**src/rtl/fetch_pkg.sv**
```systemverilog
// fetch_pkg: shared types and defaults for the instruction fetch stage.
//   fetch_state_e  - fetch control state (HOLD, RUN, FLUSH)
//   fetch_entry_t  - one buffered instruction: fetched data plus its address
//   *_DEF          - default widths / buffer depth used by the fetch modules
package fetch_pkg;

  localparam int ADDR_WIDTH_DEF = 16;
  localparam int DATA_WIDTH_DEF = 16;
  localparam int BUF_DEPTH_DEF  = 2;

  typedef enum logic [1:0] {
    HOLD  = 2'd0,
    RUN   = 2'd1,
    FLUSH = 2'd2
  } fetch_state_e;

  typedef struct packed {
    logic [DATA_WIDTH_DEF-1:0] data;
    logic [ADDR_WIDTH_DEF-1:0] addr;
  } fetch_entry_t;

endpackage

```
**src/rtl/fetch_skid_buffer.sv**
```systemverilog
// fetch_skid_buffer: two-entry FIFO holding fetched instructions until the
// decode stage accepts them.
// Ports:
//   clk, reset       - rising-edge clock, synchronous active-high reset
//   clear            - drop every stored entry at the next edge (wins over push)
//   push, push_entry - write one entry at the tail
//   head_valid       - an entry is available at the head
//   head_ready       - consumer takes the head entry when head_valid is high
//   head_entry       - current head entry
//   occupancy        - number of stored entries (0..2)
module fetch_skid_buffer
  import fetch_pkg::*;
#(
  parameter type entry_t = fetch_entry_t
) (
  input  logic       clk,
  input  logic       reset,
  input  logic       clear,
  input  logic       push,
  input  entry_t     push_entry,
  output logic       head_valid,
  input  logic       head_ready,
  output entry_t     head_entry,
  output logic [1:0] occupancy
);

  entry_t     mem_q [2];
  entry_t     mem_d [2];
  logic       wr_ptr_q, wr_ptr_d;
  logic       rd_ptr_q, rd_ptr_d;
  logic [1:0] count_q, count_d;
  logic       pop;

  assign head_valid = (count_q != 2'd0);
  assign head_entry = mem_q[rd_ptr_q];
  assign occupancy  = count_q;
  assign pop        = head_valid && head_ready;

  // Pointer/count update. The fetch credit rule keeps count_q + push - pop
  // within 0..2, so push never needs to be refused.
  always_comb begin
    mem_d    = mem_q;
    wr_ptr_d = wr_ptr_q;
    rd_ptr_d = rd_ptr_q;
    count_d  = count_q;
    if (clear) begin
      wr_ptr_d = 1'b0;
      rd_ptr_d = 1'b0;
      count_d  = 2'd0;
    end else begin
      if (push) begin
        mem_d[wr_ptr_q] = push_entry;
        wr_ptr_d        = ~wr_ptr_q;
      end
      if (pop) begin
        rd_ptr_d = ~rd_ptr_q;
      end
      count_d = count_q + 2'(push) - 2'(pop);
    end
  end

  // Storage is zeroed on reset so the head reads as zero afterwards.
  always_ff @(posedge clk) begin
    if (reset) begin
      for (int i = 0; i < 2; i++) begin
        mem_q[i] <= '0;
      end
      wr_ptr_q <= 1'b0;
      rd_ptr_q <= 1'b0;
      count_q  <= 2'd0;
    end else begin
      mem_q    <= mem_d;
      wr_ptr_q <= wr_ptr_d;
      rd_ptr_q <= rd_ptr_d;
      count_q  <= count_d;
    end
  end

endmodule

```
**src/rtl/instruction_fetch.sv**
```systemverilog
// instruction_fetch: Hack fetch stage between the program counter and decode.
// Drives the ROM address from the PC, captures the synchronous ROM data one
// cycle later into a 2-entry skid buffer, and presents instructions to decode
// over a valid/ready handshake. Execute-stage redirects become a PC load and
// flush all wrong-path instructions.
// Ports:
//   clk, reset                   - rising-edge clock, synchronous active-high reset
//   pc_value                     - current PC
//   pc_increment, pc_load,
//   pc_load_value                - PC controls (never increment and load together)
//   rom_addr, rom_data           - instruction ROM (data one cycle after address)
//   redirect_valid, redirect_addr- jump request from execute
//   instr_valid, instr_ready,
//   instr_data, instr_addr       - instruction handshake to decode
// Optional build macro FETCH_PERF_EN adds fetch_count (accepted instructions)
// and stall_count (cycles valid but not ready), both saturating 16-bit.
module instruction_fetch
  import fetch_pkg::*;
#(
  parameter int ADDR_WIDTH = ADDR_WIDTH_DEF,
  parameter int DATA_WIDTH = DATA_WIDTH_DEF,
  parameter int BUF_DEPTH  = BUF_DEPTH_DEF
) (
  input  logic                  clk,
  input  logic                  reset,
  input  logic [ADDR_WIDTH-1:0] pc_value,
  output logic                  pc_increment,
  output logic                  pc_load,
  output logic [ADDR_WIDTH-1:0] pc_load_value,
  output logic [ADDR_WIDTH-1:0] rom_addr,
  input  logic [DATA_WIDTH-1:0] rom_data,
  input  logic                  redirect_valid,
  input  logic [ADDR_WIDTH-1:0] redirect_addr,
  output logic                  instr_valid,
  input  logic                  instr_ready,
  output logic [DATA_WIDTH-1:0] instr_data,
  output logic [ADDR_WIDTH-1:0] instr_addr
`ifdef FETCH_PERF_EN
  ,
  output logic [15:0]           fetch_count,
  output logic [15:0]           stall_count
`endif
);

  typedef struct packed {
    logic [DATA_WIDTH-1:0] data;
    logic [ADDR_WIDTH-1:0] addr;
  } entry_t;

  // The credit rule below is written for exactly two buffer entries.
  if (BUF_DEPTH != 2) begin : g_bad_depth
    $fatal(1, "instruction_fetch: BUF_DEPTH must be 2");
  end

  fetch_state_e          state_q, state_d;
  logic                  inflight_q, inflight_d;
  logic [ADDR_WIDTH-1:0] issue_addr_q, issue_addr_d;

  logic                  redirect;
  logic                  issue;
  logic                  buf_push;
  logic                  buf_valid;
  logic                  buf_pop;
  logic [1:0]            occupancy;
  logic [2:0]            credit_used;
  entry_t                push_entry;
  entry_t                head_entry;

  assign rom_addr = pc_value;
  assign redirect = redirect_valid && !reset;
  assign buf_pop  = buf_valid && instr_ready;

  // Slots that will still be taken after this edge's pop. Counting the pop
  // lets a fresh issue overlap a departing instruction, which is what
  // sustains one instruction per cycle while decode keeps accepting.
  assign credit_used = {1'b0, occupancy} + {2'b00, inflight_q} - {2'b00, buf_pop};
  assign issue = !reset && !redirect && (state_q == RUN) && (credit_used < 3'd2);

  // A redirect discards the outstanding ROM read instead of capturing it.
  assign buf_push   = inflight_q && !redirect;
  assign push_entry = '{data: rom_data, addr: issue_addr_q};

  fetch_skid_buffer #(
    .entry_t(entry_t)
  ) u_skid (
    .clk       (clk),
    .reset     (reset),
    .clear     (redirect),
    .push      (buf_push),
    .push_entry(push_entry),
    .head_valid(buf_valid),
    .head_ready(instr_ready),
    .head_entry(head_entry),
    .occupancy (occupancy)
  );

  // Next state and PC control. A redirect takes priority from any state and
  // parks the fetch in FLUSH for one cycle while the PC takes the target.
  always_comb begin
    state_d      = state_q;
    inflight_d   = issue;
    issue_addr_d = issue ? pc_value : issue_addr_q;
    unique case (state_q)
      HOLD:    state_d = RUN;
      RUN:     state_d = RUN;
      FLUSH:   state_d = RUN;
      default: state_d = HOLD;
    endcase
    if (redirect) begin
      state_d = FLUSH;
    end
    pc_increment  = issue;
    pc_load       = redirect;
    pc_load_value = reset ? '0 : redirect_addr;
  end

  always_ff @(posedge clk) begin
    if (reset) begin
      state_q      <= HOLD;
      inflight_q   <= 1'b0;
      issue_addr_q <= '0;
    end else begin
      state_q      <= state_d;
      inflight_q   <= inflight_d;
      issue_addr_q <= issue_addr_d;
    end
  end

  // Outputs are forced quiet during reset so decode never sees stale entries.
  assign instr_valid = buf_valid && !reset;
  assign instr_data  = reset ? '0 : head_entry.data;
  assign instr_addr  = reset ? '0 : head_entry.addr;

`ifdef FETCH_PERF_EN
  logic [15:0] fetch_count_q, fetch_count_d;
  logic [15:0] stall_count_q, stall_count_d;

  // Saturating counters of accepted instructions and back-pressure cycles.
  always_comb begin
    fetch_count_d = fetch_count_q;
    stall_count_d = stall_count_q;
    if (instr_valid && instr_ready && (fetch_count_q != 16'hFFFF)) begin
      fetch_count_d = fetch_count_q + 16'd1;
    end
    if (instr_valid && !instr_ready && (stall_count_q != 16'hFFFF)) begin
      stall_count_d = stall_count_q + 16'd1;
    end
  end

  always_ff @(posedge clk) begin
    if (reset) begin
      fetch_count_q <= 16'd0;
      stall_count_q <= 16'd0;
    end else begin
      fetch_count_q <= fetch_count_d;
      stall_count_q <= stall_count_d;
    end
  end

  assign fetch_count = fetch_count_q;
  assign stall_count = stall_count_q;
`endif

endmodule
```
**config.mk**
```make
export PLATFORM = ihp-sg13g2
export DESIGN_NAME = instruction_fetch
export DESIGN_NICKNAME = d
export VERILOG_FILES = /design/src/rtl/fetch_pkg.sv /design/src/rtl/fetch_skid_buffer.sv /design/src/rtl/instruction_fetch.sv
export SDC_FILE = /design/constraint.sdc
export NUM_CORES = 1
export LEC_CHECK = 0
export ABC_AREA = 1
export BUFFER_PORTS_ARGS = -buffer_cell sg13g2_buf_2
export CAP_MARGIN = 20
export CORE_ASPECT_RATIO = 0.75
export CORE_MARGIN = 25
export CORE_UTILIZATION = 36
export DETAILED_ROUTE_END_ITERATION = 16
export PLACE_DENSITY_LB_ADDON = 0.15
export SLEW_MARGIN = 20
export SYNTH_ARGS = -nofsm -noshare
export SYNTH_HDL_FRONTEND = slang
export SYNTH_SLANG_ARGS = --single-unit
```
**constraint.sdc**
```tcl
create_clock -name clk -period 2.45 [get_ports clk]
set_input_delay 0.3675 -clock clk [delete_from_list [all_inputs] [get_ports clk]]
set_output_delay 0.3675 -clock clk [all_outputs]
set_load 0.01 [all_outputs]
```
==> impl_metrics.tcl, run 1 <==
set metrics [dict create \
    outcome "complete, but fails checks" \
    violations "fanout limit" \
    seqCellArea_um2 4260 \
    criticalPathCategory "in2out" \
    cts.reportedPaths.clkPinSlew_ps 30 \
    dpl_cell_area_um2 9630 \
    cpMaxStageDelayCell "buf_1" \
    hold_path.class "in2reg" \
    cts_hold_buf 0 \
    cts_tree "done" \
    post-cts-setup-buffers 0 \
    postRouteAntennaNets 0 \
    cts_root_buf "buf_8" \
    crit_path_start_kind "primary input" \
    nNetsFinal 814 \
    first_pass_iters 4 \
    grt_pass1_vias 3997 \
    avgSynthCellArea_um2 14.9 \
    nWellTaps 0 \
    antenna_found_initial 0 \
    dp_hpwl_um 14000 \
    finalHoldViolCount 0 \
    path_cells "buf_2, inv_2, buf_2, buf_1, buf_1, buf_1, o21ai_1, a21oi_1, buf_2" \
    start_util_pct 37.2 \
    drive_above_1_share_pct 19.9 \
    ir_worst_vdd_uv 5890 \
    globalplace.congestion 0.525 \
    route.detailed.drc 0 \
    num_antenna_cells 0 \
    r2r_cells 7 \
    grt_usage_pct 5.86 \
    drv_fanout 1 \
    max_freq_mhz 568 \
    max_stage_delay_ps 180 \
    cts_num_sinks 87 \
    path_max_fanout 8 \
    final_common_cell "buf_2" \
    multiInputGateArea_um2 2720 \
    min_path_cells 3 \
    vias_per_cell 4.99 \
    setup_violations 0 \
    wl_um 16800 \
    h-tree-depth 4 \
    pin_count 119 \
    reg2reg_slack_ps 1160 \
    core_area_um2 21300 \
    fin_ws_ps 690 \
    wl_per_cell_um 21.9 \
    grt_max_degree 17 \
    cp.arrival_ps 1390 \
    maxSlewViolCount 0 \
    ys_seq_area_share_pct 53.7 \
    fin_setup_tns_ps 0 \
    crit_required_ps 2080 \
    synth_warnings 1 \
    num_rows 33 \
    cts_resized 0 \
    io_buffers 118 \
    area_growth_pct 31.5 \
    rsz0062_at_grt "no" \
    fin_area_um2 10400 \
    tightest_slew_ps 252 \
    ys_types 19 \
    die_w_um 221 \
    holdCritStartpoint "redirect_valid" \
    cts_buffer_depth 2 \
    worst_clock_skew_ps 5.29 \
    netlist_area_um2 7930 \
    grt_pass1_wl_um 26000 \
    grt_overflow_total 0 \
    cts_buffers 17 \
    p_leak_nw 730 \
    final_cell_mix "buf_2 (122), a21oi_1 (102), inv_1 (101), o21ai_1 (99)" \
    die_height_um 179 \
    hold_ws_ps 256 \
    ys_ff_latch 87 \
    power_density_nw_per_um2 343 \
    post-place-ws_ps 687 \
    fin_cells 769 \
    fillerInstances 1309 \
    cap_violations 0 \
    dieArea_um2 39500 \
    post-route-period-util_pct 71.8 \
    num_vias 3835 \
    dp_cells 743 \
    clock_latency_ps 290 \
    crit_path_end_kind "primary output" \
    reg2reg_from "inflight_q" \
    dr.first_iter.drc_count 144 \
    crit_start "reset" \
    netlist_instances 533 \
    relSlewSlack_pct 89.9 \
    fin_crit_ps 1760 \
]
## worst max-delay path, delay by kind of cell
family | cells | cell delay [ps]
AOI/OAI and AO/OA | 2 | 140
buffers and inverters | 7 | 870
## where the power goes
part           switching [mW]  total [mW]  internal [mW]
sequential            0.00871        1.96           1.95
clock                   0.449        1.44          0.987
combinational          0.0993       0.175         0.0761
total                   0.557        3.57           3.02
## stage by stage
| stage | total power, mW | util (%) |
|---|---|---|
| 2_1_floorplan | 2.08 | - |
| 3_3_place_gp | 2.15 | 45.2 |
| 5_1_grt | 3.68 | 48.9 |
| 4_1_cts | 3.61 | 48.9 |
| 6_report | 3.57 | 48.9 |
| 3_5_place_dp | 2.15 | 45.2 |
## layout make-up
type | count | area share [%]
Timing Repair Buffer | 178 | 14.5
Sequential cell | 87 | 40.9
Multi-Input combinational cell | 298 | 26.1
Tie cell | 87 | 6.05
Clock inverter | 9 | 0.470
Clock buffer | 17 | 7.18
Inverter | 93 | 4.87
## flip-flops by register name, indices dropped and copies added (netlist names)
name              cells
u_skid.mem_q         64
u_skid.wr_ptr_q       1
state_q               2
inflight_q            1
issue_addr_q         16
u_skid.rd_ptr_q       1
u_skid.occupancy      2
## synthesized netlist by cell type
cell        n  area [um^2]
a21oi_1   102          925
o21ai_1    99          898
inv_1      92          501
dfrbpq_1   87         4260
buf_1      42          305
nor2b_1    33          299
nand2_1    21          152
nand3_1    18          163
buf_2       9         81.6
nand2b_1    9         81.6
nand2b_2    8          116
nand2_2     3         32.7
buf_4       2         29.0
nor2_1      2         14.5
nor2_2      2         21.8
a21o_1      1         12.7
buf_8       1         23.6
inv_2       1         7.26
tiehi       1         7.26
## final timing paths
| path | endpoint |
|---|---|
| min reg2reg | u_skid.mem_q[43] |
| max reg2reg | u_skid.mem_q[1] |
| min | state_q[1] |
| max | instr_data[12] |
## routing by layer
layer   global-route usage, %  share of wire (%)  wire length, um
Metal2                   14.1                 53             8920
Metal3                   9.80                 46             7780
Metal5                      0                  0                0
Metal4                      0               0.83              139
## logic make-up (layout without fill, tap and decap cells)
family | after synthesis | after routing | share of synthesized area, %
flip-flops | 87 | 87 | 53.7
AO/OA/AOI/OAI | 202 | 202 | 23.1
AND/OR/NAND/NOR | 96 | 96 | 11.1
buffers and inverters | 147 | 297 | 11.9
other | 1 | 87 | 0.0915
No activity file was read; power rests on OpenSTA's default activity.
==> inputs of run 2 (changes only) <==
--- a/config.mk
+++ b/config.mk
@@ -5,7 +5,7 @@
 export SDC_FILE = /design/constraint.sdc
 export NUM_CORES = 1
 export LEC_CHECK = 0
-export ABC_AREA = 1
+export ABC_AREA = 0
 export BUFFER_PORTS_ARGS = -buffer_cell sg13g2_buf_2
 export CAP_MARGIN = 20
 export CORE_ASPECT_RATIO = 0.75
==> constraint.sdc (replaced) <==
create_clock -name clk -period 1.7 [get_ports clk]
set_input_delay 0.255 -clock clk [delete_from_list [all_inputs] [get_ports clk]]
set_output_delay 0.255 -clock clk [all_outputs]
set_load 0.01 [all_outputs]
==> run 2 against run 1 <==
Compared with the run above: the flow still finishes with violations (fanout limit); combinational power rose by 15%; sequential power increased by 43%; utilization fell by 0.36 points; worst setup slack worse by 470 ps; via count decreased by 2.3%; wire length rose by 4.9%; count of clock-buffer cells in the layout is the same; final area shrank 0.17%; die area grew 0.90%; critical path type is now reg2out; critical endpoint is now instr_addr[9]; highest routed layer unchanged.
==> impl_metrics.tcl, run 2 <==
set metrics [dict create \
    nNetsFinal 788 \
    cpLargestDelayFamily "buffers and inverters" \
    max_freq_mhz 673 \
    h-tree-depth 4 \
    grt_pass1_wl_um 27100 \
    drive_above_1_share_pct 20.3 \
    final_common_cell "nand2_1" \
    clock_latency_ps 300 \
    path_cells "buf_2, buf_1, nand2_1, a21oi_1, buf_2" \
    num_antenna_cells 0 \
    synthTopCellsByArea "dfrbpq_1 (53%), nand2_1 (15%), a21oi_1 (11%)" \
    grt_max_degree 17 \
    largest_reg_flops 64 \
    fin_area_um2 10400 \
    fin_crit_ps 1480 \
    globalplace.congestion 0.508 \
    postRouteAntennaNets 0 \
    cap_violations 0 \
    yosysTopAreaCellShare_pct 53.1 \
    cpMaxStageDelayCell "dfrbpq_1" \
    min_path_cells 3 \
    drv_fanout 1 \
    die_height_um 179 \
    nWellTaps 0 \
    p_leak_nw 734 \
    cts.reportedPaths.clkPinSlew_ps 30 \
    die_w_um 222 \
    rsz0062_at_grt "no" \
    tightest_slew_ps 300 \
    power.net_switching_mw 0.771 \
    r2r_cells 6 \
    vias_per_cell 5.04 \
    clockPowerShare_pct 40.8 \
    p_total_mw 5.08 \
    cts_tree "done" \
    setup_violations 0 \
    yosysTopAreaCell "dfrbpq_1" \
    post-cts-setup-buffers 0 \
    top_register "u_skid.mem_q" \
    switching_share_pct 15.2 \
    grt_usage_pct 6.13 \
    wl_um 17700 \
    grt_pass1_vias 3989 \
    power_density_nw_per_um2 488 \
    fin_setup_tns_ps 0 \
    cts_root_buf "buf_8" \
    cpMostUsedCell "buf_2" \
    ys_types 24 \
    netlist_area_um2 8030 \
    outcome "complete, but fails checks" \
    cts_buffer_depth 2 \
    final_cell_mix "nand2_1 (161), buf_2 (129), a21oi_1 (99), dfrbpq_1 (87), tiehi (87)" \
    antenna_found_initial 0 \
    path_max_fanout 8 \
    avgSynthCellArea_um2 15.6 \
    min_to "u_skid.mem_q[58]" \
    netlist_instances 516 \
    core_area_um2 21400 \
    synth_warnings 1 \
    reg2reg_slack_ps 510 \
    crit_path_end_kind "primary output" \
    route.detailed.drc 0 \
    maxSlewViolCount 0 \
    criticalPathCategory "reg2out" \
    dr.first_iter.drc_count 144 \
    post-place-ws_ps 353 \
    relSlewSlack_pct 88.0 \
    holdCritStartpoint "rom_data[10]" \
    pwr-share-seq_pct 55.2 \
    intPower_mw 4.31 \
    cts_buffers 17 \
    r2r-end "issue_addr_q[10]" \
    max_stage_delay_ps 270 \
    pin_count 119 \
    ys_seq_area_share_pct 53.1 \
    io_buffers 118 \
    cp.arrival_ps 1230 \
    wl_per_cell_um 23.8 \
    num_rows 33 \
    dp_hpwl_um 14300 \
    cts_resized 0 \
    post-route-period-util_pct 87.3 \
    violations "fanout limit" \
    worst_clock_skew_ps 6.91 \
    fin_ws_ps 215 \
    p_comb_share_pct 4.0 \
    dpl_cell_area_um2 9610 \
    ir_worst_vdd_uv 9180 \
    area_growth_pct 29.7 \
    cts_num_sinks 87 \
    hold_ws_ps 138 \
    finalHoldViolCount 0 \
    cts_hold_buf 0 \
    cp_num_buf_inv 3 \
    crit_required_ps 1440 \
    grt_overflow_total 0 \
    crit_path_start_kind "register" \
    top_regs "u_skid.mem_q: 64 flops, issue_addr_q: 16 flops" \
    first_pass_iters 4 \
    dieArea_um2 39900 \
    reg2reg_from "u_skid.occupancy[0]" \
    yosys_most_used_dff "dfrbpq_1" \
    yosysMostFrequentCell "nand2_1" \
    hold_path.class "in2reg" \
    num_vias 3747 \
    yosys-top-cells-count "nand2_1 (161), a21oi_1 (99), dfrbpq_1 (87)" \
    start_util_pct 37.5 \
    ys_ff_latch 87 \
]
[run 2: worst max path at each step]
stage | startpoint | end | slack (ps) | depth (start not counted)
2_1_floorplan | reset | pc_increment | 560 | 8
3_3_place_gp | reset | issue_addr_q[5] | 380 | 7
5_1_grt | u_skid.rd_ptr_q | instr_addr[9] | 40 | 5
6_report | u_skid.rd_ptr_q | instr_addr[9] | 220 | 5
3_5_place_dp | reset | issue_addr_q[8] | 350 | 7
4_1_cts | u_skid.rd_ptr_q | instr_addr[9] | 140 | 5
[run 2: cells by family after synthesis]
| family | count (synthesis) | share of synthesized area (%) |
|---|---|---|
| muxes | 16 | 3.62 |
| buffers and inverters | 64 | 7.12 |
| DFF | 87 | 53.1 |
| xor gates and xnor gates | 3 | 0.542 |
| AOI/OAI and AO/OA | 102 | 11.5 |
| other | 1 | 0.0904 |
| and+or+nand+nor | 243 | 24.0 |
[run 2: stage by stage]
stage | cells | util (%)
floorplan | 602 | -
global placement | 717 | 44.9
detailed placement | 717 | 44.9
CTS | 743 | 48.6
global route | 743 | 48.6
finish | 743 | 48.6
[run 2: cell type report]
type                       count  area [um^2]
tie                           87          631
clock buffer                  17          749
sequential                    87         4260
fill                        1305        11000
clock inverter                 9         49.0
inverter                       6         34.5
timing repair buffer         173         1500
multi-input combinational    364         3190
[run 2: power groups by stage]
stage                     Combinational (mW)  Sequential [mW]  Clock, mW
final                                  0.202             2.81       2.07
after global placement                 0.201             2.83          0
after global routing                   0.228             2.81       2.20
after floorplan                        0.113             2.83          0
after CTS                              0.204             2.81       2.12
after detailed placement               0.203             2.83          0
[run 2: worst min-delay path: stages]
cell and delay, ps:
buf_2 60, nand2_1 30, a21oi_1 50
[run 2: metal layers]
layer | routed length (um) | global-route usage [%] | share of wire, %
Metal5 | 0 | 0 | 0
Metal4 | 124 | 0 | 0.70
Metal3 | 8210 | 10.4 | 46
Metal2 | 9330 | 14.6 | 53
==> inputs of run 3 (changes only) <==
--- a/config.mk
+++ b/config.mk
@@ -10,7 +10,7 @@
 export CAP_MARGIN = 20
 export CORE_ASPECT_RATIO = 0.75
 export CORE_MARGIN = 25
-export CORE_UTILIZATION = 36
+export CORE_UTILIZATION = 54
 export DETAILED_ROUTE_END_ITERATION = 16
 export PLACE_DENSITY_LB_ADDON = 0.15
 export SLEW_MARGIN = 20
==> run 3 against run 2 <==
Compared with the run above: the flow still finishes with violations (fanout limit); critical endpoint is now instr_data[1]; maximum frequency grew 0.13%; clock power is essentially flat; count of clock-buffer cells in the layout is the same; via count grew 2.0%; power shrank 0.45%; hold slack gained 3.7 ps.
==> impl_metrics.tcl, run 3 (synthesized netlist as in run 2, its figures left out) <==
set metrics [dict create \
    outcome "complete, but fails checks" \
    violations "fanout limit" \
    fin_setup_tns_ps 0 \
    cp.arrival_ps 1230 \
    power.net_switching_mw 0.750 \
    cap_violations 0 \
    ir_worst_vdd_uv 6120 \
    max_freq_mhz 674 \
    switching_share_pct 14.8 \
    pwr-share-seq_pct 55.5 \
    tightest_slew_ps 325 \
    die_w_um 191 \
    p_leak_nw 303 \
    hold_path.class "in2reg" \
    route.detailed.drc 0 \
    postRouteAntennaNets 0 \
    path_cells "buf_1, buf_1, nand2b_1, a21oi_1, buf_2" \
    clockPowerShare_pct 40.6 \
    antenna_found_initial 0 \
    crit_path_end_kind "primary output" \
    num_vias 3823 \
    pin_count 119 \
    worst_clock_skew_ps 14.1 \
    dp_hpwl_um 13300 \
    finalHoldViolCount 0 \
    p_total_mw 5.06 \
    grt_overflow_total 0 \
    cts_num_sinks 87 \
    final_cell_mix "nand2_1 (161), buf_2 (119), a21oi_1 (99), dfrbpq_1 (87), tiehi (87)" \
    area_growth_pct 29.3 \
    nNetsFinal 787 \
    drv_fanout 1 \
    cts_buffer_depth 2 \
    die_height_um 156 \
    crit_required_ps 1440 \
    cpMaxStageDelayCell "dfrbpq_1" \
    post-route-period-util_pct 87.2 \
    criticalPathCategory "reg2out" \
    cts_hold_buf 0 \
    num_antenna_cells 0 \
    cts_tree "done" \
    top_register "u_skid.mem_q" \
    final_common_cell "nand2_1" \
    globalplace.congestion 0.591 \
    cpMostUsedCell "buf_1" \
    dieArea_um2 29700 \
    intPower_mw 4.31 \
    dr.first_iter.drc_count 213 \
    vias_per_cell 5.15 \
    top_regs "u_skid.mem_q: 64 flops, issue_addr_q: 16 flops" \
    core_area_um2 14300 \
    wl_per_cell_um 22.5 \
    crit_path_start_kind "register" \
    fin_crit_ps 1480 \
    start_util_pct 56.1 \
    cts.reportedPaths.clkPinSlew_ps 30 \
    p_comb_share_pct 3.9 \
    setup_violations 0 \
    power_density_nw_per_um2 487 \
    wl_um 16700 \
    path_max_fanout 8 \
    relSlewSlack_pct 87.0 \
    max_stage_delay_ps 260 \
    rsz0062_at_grt "no" \
    grt_max_degree 17 \
    cts_resized 0 \
    drive_above_1_share_pct 18.9 \
    nWellTaps 0 \
    grt_pass1_wl_um 26200 \
    clock_latency_ps 300 \
    maxSlewViolCount 0 \
    final_util_pct 72.6 \
    cts_root_buf "buf_8" \
    num_rows 27 \
    first_pass_iters 4 \
    cts_buffers 17 \
    grt_pass1_vias 3972 \
    largest_reg_flops 64 \
    grt_usage_pct 7.69 \
    post-cts-setup-buffers 0 \
    io_buffers 118 \
    h-tree-depth 4 \
]
[run 3: path summary, 6_finish.rpt]
| kind | startpoint | end | slack [ps] | depth (start not counted) |
|---|---|---|---|---|
| min reg2reg | state_q[0] | state_q[0] | 290 | 1 |
| max | u_skid.rd_ptr_q | instr_data[1] | 220 | 5 |
| max reg2reg | u_skid.occupancy[0] | issue_addr_q[3] | 490 | 5 |
| min | rom_data[15] | u_skid.mem_q[63] | 140 | 3 |
[run 3: cell type report]
| type | instances | area (um^2) |
|---|---|---|
| repair buffers | 172 | 1460 |
| multi-input cells | 364 | 3190 |
| flip-flops and latches | 87 | 4260 |
| fillers | 673 | 3920 |
| clock inverters | 9 | 49.0 |
| tie cells | 87 | 631 |
| clock buffers | 17 | 749 |
| inverters | 6 | 34.5 |
[run 3: critical path: cells and delay by family (launching register included)]
family	cells	cell delay (ps)
AO/OA/AOI/OAI	1	70
buffers and inverters	3	500
flip-flops	1	260
AND/OR/NAND/NOR	1	120
[run 3: metrics by stage]
stage          std cells  hold slack, ps  worst slack, ps  cell area, um^2
2_1_floorplan        602             252              564             8650
4_1_cts              742             128              191            10400
3_3_place_gp         716             269              334             9580
3_5_place_dp         716             282              259             9580
6_report             742             142              217            10400
5_1_grt              742             116             96.0            10400
[run 3: power by group through the flow]
stage	Combinational [mW]	Sequential (mW)	Clock, mW
floorplan	0.113	2.83	0
global placement	0.192	2.83	0
detailed placement	0.196	2.83	0
CTS	0.197	2.81	2.09
global route	0.222	2.81	2.16
finish	0.200	2.81	2.05
[run 3: layer usage]
layer / global-route usage [%] / routed length, um
Metal2: 19.2 / 8860
Metal5: 0 / 0
Metal3: 12.4 / 7530
Metal4: 0 / 301
